**config.mk**
```make
export PLATFORM = ihp-sg13g2
export DESIGN_NAME = lfsr_ctrl
export DESIGN_NICKNAME = d
export VERILOG_FILES = /design/src/rtl/lfsr_ctrl.sv
export SDC_FILE = /design/constraint.sdc
export NUM_CORES = 1
export LEC_CHECK = 0
export ABC_AREA = 1
export BUFFER_PORTS_ARGS = -buffer_cell sg13g2_buf_2
export CORE_MARGIN = 24
export CORE_UTILIZATION = 50
export CTS_CLUSTER_DIAMETER = 50
export DETAILED_ROUTE_END_ITERATION = 16
export GPL_TIMING_DRIVEN = 0
export PLACE_DENSITY = 0.74
export SLEW_MARGIN = 20
export SYNTH_ARGS = -nofsm -noshare
export SYNTH_HDL_FRONTEND = slang
export SYNTH_SLANG_ARGS = --single-unit
```
**constraint.sdc**
```tcl
create_clock -name clk -period 1.7 [get_ports clk]
set_input_delay 0.255 -clock clk [delete_from_list [all_inputs] [get_ports clk]]
set_output_delay 0.255 -clock clk [all_outputs]
set_load 0.1 [all_outputs]
```
**src/rtl/lfsr_ctrl.sv**
```systemverilog
// lfsr_ctrl: controller that loads a seed into a Fibonacci-style LFSR and
// then clocks it a requested number of steps.
//
// Ports:
//   clk      - clock, all state updates on rising edge
//   rst      - asynchronous active-high reset
//   start    - run request, sampled only in IDLE
//   seed     - initial LFSR value, captured when start is accepted
//   count    - number of shift steps, captured when start is accepted
//   stop     - abort request, honoured only in RUN
//   sel      - load/feedback mux select (0 = seed, 1 = shifted value)
//   q        - current LFSR state
//   busy     - high in LOAD and RUN
//   step     - high in each cycle whose closing edge shifts q
//   done     - one-cycle pulse in DONE
//   seed_err - one-cycle pulse after a start with an all-zero seed
module lfsr_ctrl #(
  parameter int unsigned          WIDTH = 4,
  parameter logic [WIDTH-1:0]     TAPS  = 4'b1100,
  parameter int unsigned          CW    = 8
) (
  input  logic             clk,
  input  logic             rst,
  input  logic             start,
  input  logic [WIDTH-1:0] seed,
  input  logic [CW-1:0]    count,
  input  logic             stop,
  output logic             sel,
  output logic [WIDTH-1:0] q,
  output logic             busy,
  output logic             step,
  output logic             done,
  output logic             seed_err
);

  typedef enum logic [1:0] {
    IDLE = 2'd0,
    LOAD = 2'd1,
    RUN  = 2'd2,
    DONE = 2'd3
  } state_t;

  state_t           state_q, state_d;
  logic [WIDTH-1:0] lfsr_q, lfsr_d;
  logic [WIDTH-1:0] seed_r_q, seed_r_d;
  logic [CW-1:0]    rem_q, rem_d;
  logic             seed_err_q, seed_err_d;

  logic             fb;
  logic [WIDTH-1:0] shifted;
  logic             load_en;

  assign fb      = ^(lfsr_q & TAPS);
  assign shifted = {lfsr_q[WIDTH-2:0], fb};

  always_comb begin
    state_d    = state_q;
    seed_r_d   = seed_r_q;
    rem_d      = rem_q;
    lfsr_d     = lfsr_q;
    seed_err_d = 1'b0;
    load_en    = 1'b0;
    sel        = 1'b0;
    busy       = 1'b0;
    step       = 1'b0;
    done       = 1'b0;

    case (state_q)
      IDLE: begin
        if (start) begin
          if (seed != '0) begin
            seed_r_d = seed;
            rem_d    = count;
            state_d  = LOAD;
          end else begin
            seed_err_d = 1'b1;
          end
        end
      end
      LOAD: begin
        busy    = 1'b1;
        load_en = 1'b1;
        state_d = (rem_q == '0) ? DONE : RUN;
      end
      RUN: begin
        busy = 1'b1;
        sel  = 1'b1;
        // An abort freezes both q and rem; only the state moves on.
        if (stop) begin
          state_d = DONE;
        end else begin
          step    = 1'b1;
          load_en = 1'b1;
          rem_d   = rem_q - CW'(1);
          if (rem_q == CW'(1)) state_d = DONE;
        end
      end
      DONE: begin
        done    = 1'b1;
        state_d = IDLE;
      end
      default: state_d = IDLE;
    endcase

    if (load_en) lfsr_d = sel ? shifted : seed_r_q;
  end

  always_ff @(posedge clk or posedge rst) begin
    if (rst) begin
      state_q    <= IDLE;
      lfsr_q     <= '0;
      seed_r_q   <= '0;
      rem_q      <= '0;
      seed_err_q <= 1'b0;
    end else begin
      state_q    <= state_d;
      lfsr_q     <= lfsr_d;
      seed_r_q   <= seed_r_d;
      rem_q      <= rem_d;
      seed_err_q <= seed_err_d;
    end
  end

  assign q        = lfsr_q;
  assign seed_err = seed_err_q;

endmodule

```
Yosys cells after proc, flatten, opt, wreduce, memory -nomap -nowiden
Index checks and enable logic that the tools add are counted.
{"block": "op_classes", "add_sub_neg": 1, "reduce_logical": 9, "mux": 20, "eq_ne": 8}
{"operator": "$mux W8", "n": 3}
{"operator": "$pmux W8 S2", "n": 1}
{"operator": "$mux W1", "n": 9}
{"operator": "$eq A8 B1 Y1 const B", "n": 1}
{"operator": "$logic_not A8 Y1", "n": 1}
{"operator": "$mux W2", "n": 4}
{"operator": "$pmux W2 S4", "n": 1}
{"operator": "$sub A8 B1 Y8 const B", "n": 1}
{"operator": "$ne A2 B2 Y1 const B", "n": 3}
{"operator": "$reduce_and A3 Y1", "n": 2}
{"operator": "$eq A2 B2 Y1 const B", "n": 2}
{"operator": "$mux W4", "n": 1}
{"operator": "$reduce_and A4 Y1", "n": 1}
{"operator": "$reduce_bool A4 Y1", "n": 1}
{"operator": "$reduce_xor A4 Y1", "n": 1}
{"operator": "$ne A3 B3 Y1 const B", "n": 1}
{"operator": "$eq A2 B1 Y1 const B", "n": 1}
{"operator": "$logic_not A2 Y1", "n": 1}
{"operator": "$pmux W1 S2", "n": 1}
{"operator": "$reduce_bool A2 Y1", "n": 1}
{"operator": "$reduce_or A2 Y1", "n": 1}
{"block": "word_totals", "register_bits": 19, "in_bits": 16, "elab_cells": 43, "out_inout_bits": 9}

Logic depth before layout (Yosys ltp)
Gate-level depths: netlist of the first run.
{"block": "logic_depth", "ltp_word": 4, "ltp_mapped": 8}

Worst setup path after synthesis of the first run
Ideal clock, no wire load.
{"block": "synth_timing", "path_type": "reg-to-output", "startpoint": "register state_q[1]", "endpoint": "output port busy", "arrival_ns": 0.925, "slack_ns": 0.520, "required_ns": 1.445, "n_path_buf": 0, "path_stages_with_launch": 2, "path_cell_list": "dfrbpq_1 xor2_1"}
{"block": "synth_between", "elab_chain_cells": 3}
{"item": "start: declaration", "line_no": "43", "rtl": "state_t state_q, state_d;"}
{"item": "start signal: assignment", "line_no": "116", "rtl": "state_q <= state_d;"}
{"item": "$eq A2 B2 Y1 or $eq A2 B1 Y1 (tied branches)", "line_no": "68", "rtl": "case (state_q)"}
{"item": "$reduce_or A2 Y1 (no line) *"}
{"item": "$mux W1 *", "line_no": "68"}
{"item": "end: declaration", "line_no": "30", "rtl": "output logic busy,"}
Mark *: on every way between the ends. The rest lies on a longest branch, timed or not.

Worst setup path after layout of the first run
{"block": "layout_timing", "startpoint": "register state_q[1]", "endpoint": "output port sel"}
{"block": "layout_between", "elab_chain_cells": 2}
{"item": "$eq A2 B2 Y1", "line_no": "68"}
{"item": "$mux W1", "line_no": "68"}
{"item": "end: declaration", "line_no": "28", "rtl": "output logic sel,"}
No other way between the ends.

==> results of run 1 <==
==> synthesized netlist by cell type <==
library cell / instances / area, sq um
dfrbpq_1: 19 / 931
xnor2_1: 2 / 29.0
nand2_1: 35 / 254
nand2_2: 3 / 32.7
nor2b_1: 5 / 45.4
nand2b_2: 1 / 14.5
buf_4: 1 / 14.5
inv_4: 1 / 10.9
a21oi_2: 1 / 14.5
mux2_1: 1 / 18.1
buf_8: 5 / 118
o21ai_1: 10 / 90.7
nand2b_1: 5 / 45.4
nand3_1: 9 / 81.6
nor2_1: 17 / 123
xor2_1: 2 / 29.0
inv_1: 17 / 92.5
nor3_2: 1 / 16.3
nand4_1: 2 / 21.8
a21oi_1: 11 / 99.8
nor2_2: 2 / 21.8
==> layout by cell type (no fill, tap or decap), types with 3 or more instances in the layout <==
cell type	count
nor2b_1	5
nand3_1	9
buf_1	7
nand2b_1	5
buf_2	29
dfrbpq_1	19
inv_1	18
nand2_1	35
nor2_1	17
o21ai_1	10
nand2_2	3
a21oi_1	11
buf_8	5
==> metrics by stage <==
stage / setup slack [ps] / cell area (sq um) / power [mW]
2_1_floorplan: 520 / 2100 / 1.97
4_1_cts: 116 / 2420 / 2.38
5_1_grt: 28.1 / 2420 / 2.52
6_report: 143 / 2420 / 2.36
3_3_place_gp: 591 / 2320 / 2.17
3_5_place_dp: 318 / 2370 / 2.22
==> layout make-up <==
type / count / area [sq um]
sequential: 19 / 931
clock inverter: 1 / 5.44
clock buffer: 5 / 45.4
inverter: 18 / 103
multi-input combinational: 107 / 938
buffer: 6 / 132
fill: 234 / 1500
timing repair buffer: 31 / 269
==> worst paths after layout <==
kind	from	to	slack, ps	cells past startpoint
min	seed[0]	seed_r_q[0]	240	3
max reg2reg	state_q[1]	q[3]	310	9
max in group asynchronous	rst	q[0]	890	4
min reg2reg	seed_r_q[2]	seed_r_q[2]	300	2
min in group asynchronous	rst	rem_q[7]	510	3
max	state_q[1]	sel	140	6
==> routing by layer <==
metal / up-vias / GRT usage
Metal3: 14 / 0.0765
Metal5: - / 0
Metal2: 462 / 0.109
Metal4: 0 / 0
Metal1: 562 / -
==> kinds of logic after synthesis <==
group	share of synthesized area
XOR/XNOR	0.0276
AND/OR/NAND/NOR	0.312
multiplexers	0.00862
buffers and inverters	0.112
AO/OA/AOI/OAI	0.0974
flip-flops	0.442
==> power by group through the flow <==
stage | logic, mW | registers [mW] | clock network, mW
2_1_floorplan | 0.839 | 1.13 | 0
6_report | 1.21 | 0.997 | 0.155
5_1_grt | 1.32 | 1.02 | 0.181
4_1_cts | 1.22 | 0.997 | 0.161
3_3_place_gp | 1.17 | 1.00 | 0
3_5_place_dp | 1.21 | 1.01 | 0
==> worst max-delay path, delay by kind of cell, from the launching register on <==
| kind | cells | cell delay [ps] |
|---|---|---|
| buffers and inverters | 5 | 730 |
| flip-flops | 1 | 280 |
| AND/OR/NAND/NOR | 1 | 90 |
==> state kept, by name (all words and copies together) (netlist names) <==
name,cells
rem_q,8
q,4
seed_r_q,4
state_q,2
seed_err,1
==> flow_metrics.tcl, run 1 <==
set metrics [dict create \
    pwr-share-clk 0.066 \
    vias_per_cell 5.55 \
    wl_metal3_um 1790 \
    max_stage_delay_ps 280 \
    drt_iter0_drc 84 \
    dieHeight_um 113 \
    cts_tree "built" \
    p_leak_nw 103 \
    hold_class "input pin to flop" \
    seqPwrFrac 0.422 \
    synthCells 150 \
    p_switching_mw 0.978 \
    crit_fanout 8 \
    cp_cell_sequence "inv_1, nor2_2, buf_8, buf_1, buf_8, buf_2" \
    crit_top_cell "buf_8" \
    grt_pass1_vias 1092 \
    nets 204 \
    startpoint_type "flop" \
    grt-ovfl-total 0 \
    syn_nets 166 \
    antenna_cells 0 \
    peakVddDrop_uv 5690 \
    cts_setup_buffers 0 \
    die-area_sq_um 12700 \
    cts-resized-gates 0 \
    avgRoutedWirePerCell_um 20.6 \
    setup.worst_path.class "flop to output port" \
    numCtsBuffers 5 \
    syn_area_sq_um 2100 \
    final-setup-viol-count 0 \
    antenna_found_initial 0 \
    clk_pin_slew_ps 60 \
    final_core_util 0.619 \
    cp_slowest_cell "dfrbpq_1" \
    drive_gt1_frac 0.235 \
    cts.hold.buffers_added 0 \
    yosysUniqueCellTypes 21 \
    grt_usage 0.0455 \
    htreeDepth 2 \
    max_freq_mhz 642 \
    arrival_ps 1300 \
    crit_required_ps 1440 \
    slew_violations 0 \
    internal_power_mw 1.38 \
    tap_cells 0 \
    ys_ff_latch 19 \
    status "complete, no violations" \
    grt_pass1_wl_um 6270 \
    holdWs_ps 244 \
    max_cap_violations 0 \
    core_sq_um 3920 \
    finalHoldViolations 0 \
    fin_crit_ps 1560 \
    top_layer "Metal4" \
    grt_max_degree 9 \
    row_count 16 \
    hpwl_um 3100 \
    die_x_um 113 \
    power_density_nw_per_um2 974 \
    syn_avg_cell_area_sq_um 14.0 \
    drcViolationCount 0 \
    area_growth_pct 15.2 \
    vias 1038 \
    route.metal4.wl_um 66 \
    clkLatencyLatePin_ps 190 \
    first_pass_iters 4 \
    yosysWarnings 1 \
    combPwrFrac 0.512 \
    relSlewSlack 0.906 \
    final.setup.tns_ps 0 \
    p_sw_frac 0.414 \
    wl_metal2_um 2010 \
    initial_core_util 0.537 \
    gp_congestion 0.510 \
    io_pins 25 \
    ant_nets 0 \
    rsz0062_at_grt "no" \
    final_cells 187 \
    io_buffers 24 \
    wl_um 3860 \
    tightest_slew_ps 235 \
    clockBufferDepth 2 \
    cts-root-buf "buf_2" \
    worst_setup_path_end_kind "output port" \
    finClkSkew_ps 7.31 \
    dp_cells 181 \
    post-route-period-util 0.916 \
    drv_fanout 0 \
    ys_seq_area_frac 0.442 \
    cts_sinks 19 \
]
Note: power is estimated with default switching activity, not from simulation.
==> inputs of run 2 (changes only) <==
Settings changed: CELL_PAD_IN_SITES_DETAIL_PLACEMENT set to 0, CELL_PAD_IN_SITES_GLOBAL_PLACEMENT set to 1, CORE_UTILIZATION 50 to 45, PLACE_DENSITY 0.74 to 0.85.
==> run 2 against run 1 <==
  * Fmax down 0.71%
  * Core utilization fell by 6.5 points
  * Sequential share of layout area stayed put
  * Non-clock buffer count did not move
  * Power grew 0.51%
  * Combinational power about the same
  * Highest routed layer unchanged
  * Via count fell by 2.1%
  * Count of clock-buffer cells in the layout is the same
  * Largest cell class unchanged
==> flow_metrics.tcl, run 2 (synthesis gave the netlist of run 1 again) <==
set metrics [dict create \
    wl_um 4010 \
    hp-start "seed[2]" \
    die_x_um 116 \
    wl_metal3_um 1910 \
    dieHeight_um 116 \
    cp-endpoint "sel" \
    hold_class "input pin to flop" \
    cts_setup_buffers 0 \
    top_register "rem_q" \
    slew_violations 0 \
    cts.hold.buffers_added 0 \
    final_cell_mix "nand2_1 (35), buf_2 (29), dfrbpq_1 (19)" \
    grt_pass1_vias 1068 \
    max_cap_violations 0 \
    die-area_sq_um 13500 \
    nets 204 \
    row_count 17 \
    hpwl_um 3230 \
    seqPwrFrac 0.420 \
    core_sq_um 4380 \
    finalHoldViolations 0 \
    status "complete, no violations" \
    io_pins 25 \
    cts_tree "built" \
    grt_pass1_wl_um 6470 \
    tightest_slew_ps 250 \
    drcViolationCount 0 \
    drv_fanout 0 \
    antenna_found_initial 0 \
    largest_register_ffs 8 \
    final-setup-viol-count 0 \
    reg2reg_depth 9 \
    gp_congestion 0.497 \
    final.setup.tns_ps 0 \
    antenna_cells 0 \
    avgRoutedWirePerCell_um 21.4 \
    finalPower_mw 2.37 \
    p_sw_frac 0.417 \
    fin_crit_ps 1570 \
    initial_core_util 0.481 \
    setup.worst_path.class "flop to output port" \
    top_layer "Metal4" \
    startpoint_type "flop" \
    rsz0062_at_grt "no" \
    grt-ovfl-total 0 \
    combPwrFrac 0.512 \
    relSlewSlack 0.900 \
    htreeDepth 2 \
    worst_setup_path_end_kind "output port" \
    clockBufferDepth 2 \
    grt_usage 0.0436 \
    cts_sinks 19 \
    clkLatencyLatePin_ps 190 \
    rr_startpoint "state_q[1]" \
    fillers 267 \
    finClkSkew_ps 5.67 \
    io_buffers 24 \
    numCtsBuffers 5 \
    post-route-period-util 0.922 \
    final_common_cell "nand2_1" \
    final_core_util 0.553 \
    area_growth_pct 15.2 \
    clk_pin_slew_ps 60 \
    vias 1016 \
    tap_cells 0 \
    drive_gt1_frac 0.235 \
    first_pass_iters 4 \
    crit_fanout 8 \
    vias_per_cell 5.43 \
    arrival_ps 1310 \
    cts-root-buf "buf_2" \
    startpoint "state_q[1]" \
    internal_power_mw 1.38 \
    p_switching_mw 0.990 \
    r2r-end "q[3]" \
    crit_required_ps 1440 \
    peakVddDrop_uv 15300 \
    wl_metal2_um 2060 \
    grt_max_degree 9 \
    route.metal4.wl_um 44 \
    max_freq_mhz 638 \
    ant_nets 0 \
    drt_iter0_drc 82 \
    cts-resized-gates 0 \
    rrSetupSlack_ps 280 \
    p_leak_nw 132 \
    pwr-share-clk 0.067 \
    power_density_nw_per_um2 979 \
]
[run 2: cell counts in the layout (fill, tap and decap cells not counted)]
No cell type changed its count.
[run 2: worst min-delay path by stage]
stage                  end  slack [ps]  depth (start not counted)
2_1_floorplan  seed_r_q[1]         270                          2
3_3_place_gp   seed_r_q[1]         280                          2
3_5_place_dp   seed_r_q[1]         290                          2
4_1_cts        seed_r_q[2]         230                          3
5_1_grt        seed_r_q[3]         230                          2
6_report       seed_r_q[2]         240                          3
[run 2: power groups by stage]
stage          logic, mW  registers [mW]  clock network [mW]
2_1_floorplan      0.839            1.13                   0
3_3_place_gp        1.17            1.00                   0
3_5_place_dp        1.22            1.01                   0
4_1_cts             1.22           0.998               0.166
5_1_grt             1.33            1.02               0.184
6_report            1.22           0.998               0.160
[run 2: layout make-up]
| type | count | area [sq um] | area share |
|---|---|---|---|
| clock buffer | 5 | 45.4 | 0.0187 |
| sequential | 19 | 931 | 0.384 |
| clock inverter | 1 | 5.44 | 0.00225 |
| inverter | 18 | 103 | 0.0427 |
| multi-input combinational | 107 | 938 | 0.387 |
| buffer | 6 | 132 | 0.0546 |
| timing repair buffer | 31 | 269 | 0.111 |
[run 2: stage by stage]
stage,hold WS [ps],instances,setup WS (ps),instance area [sq um]
after floorplan,269,150,520,2100
after global placement,283,174,587,2320
after detailed placement,287,181,299,2370
after CTS,233,187,106,2420
after global routing,228,187,5.06,2420
final,242,187,132,2420
[run 2: per-layer routing]
metal,GRT usage,up-vias
Metal2,0.101,449
Metal1,-,561
Metal5,0,-
Metal4,0,0
Metal3,0.0759,6
[run 2: critical path: stages, from the launching register on]
cell and delay, ps:
dfrbpq_1 290, inv_1 90, nor2_2 90, buf_8 100
buf_1 200, buf_8 130, buf_2 210
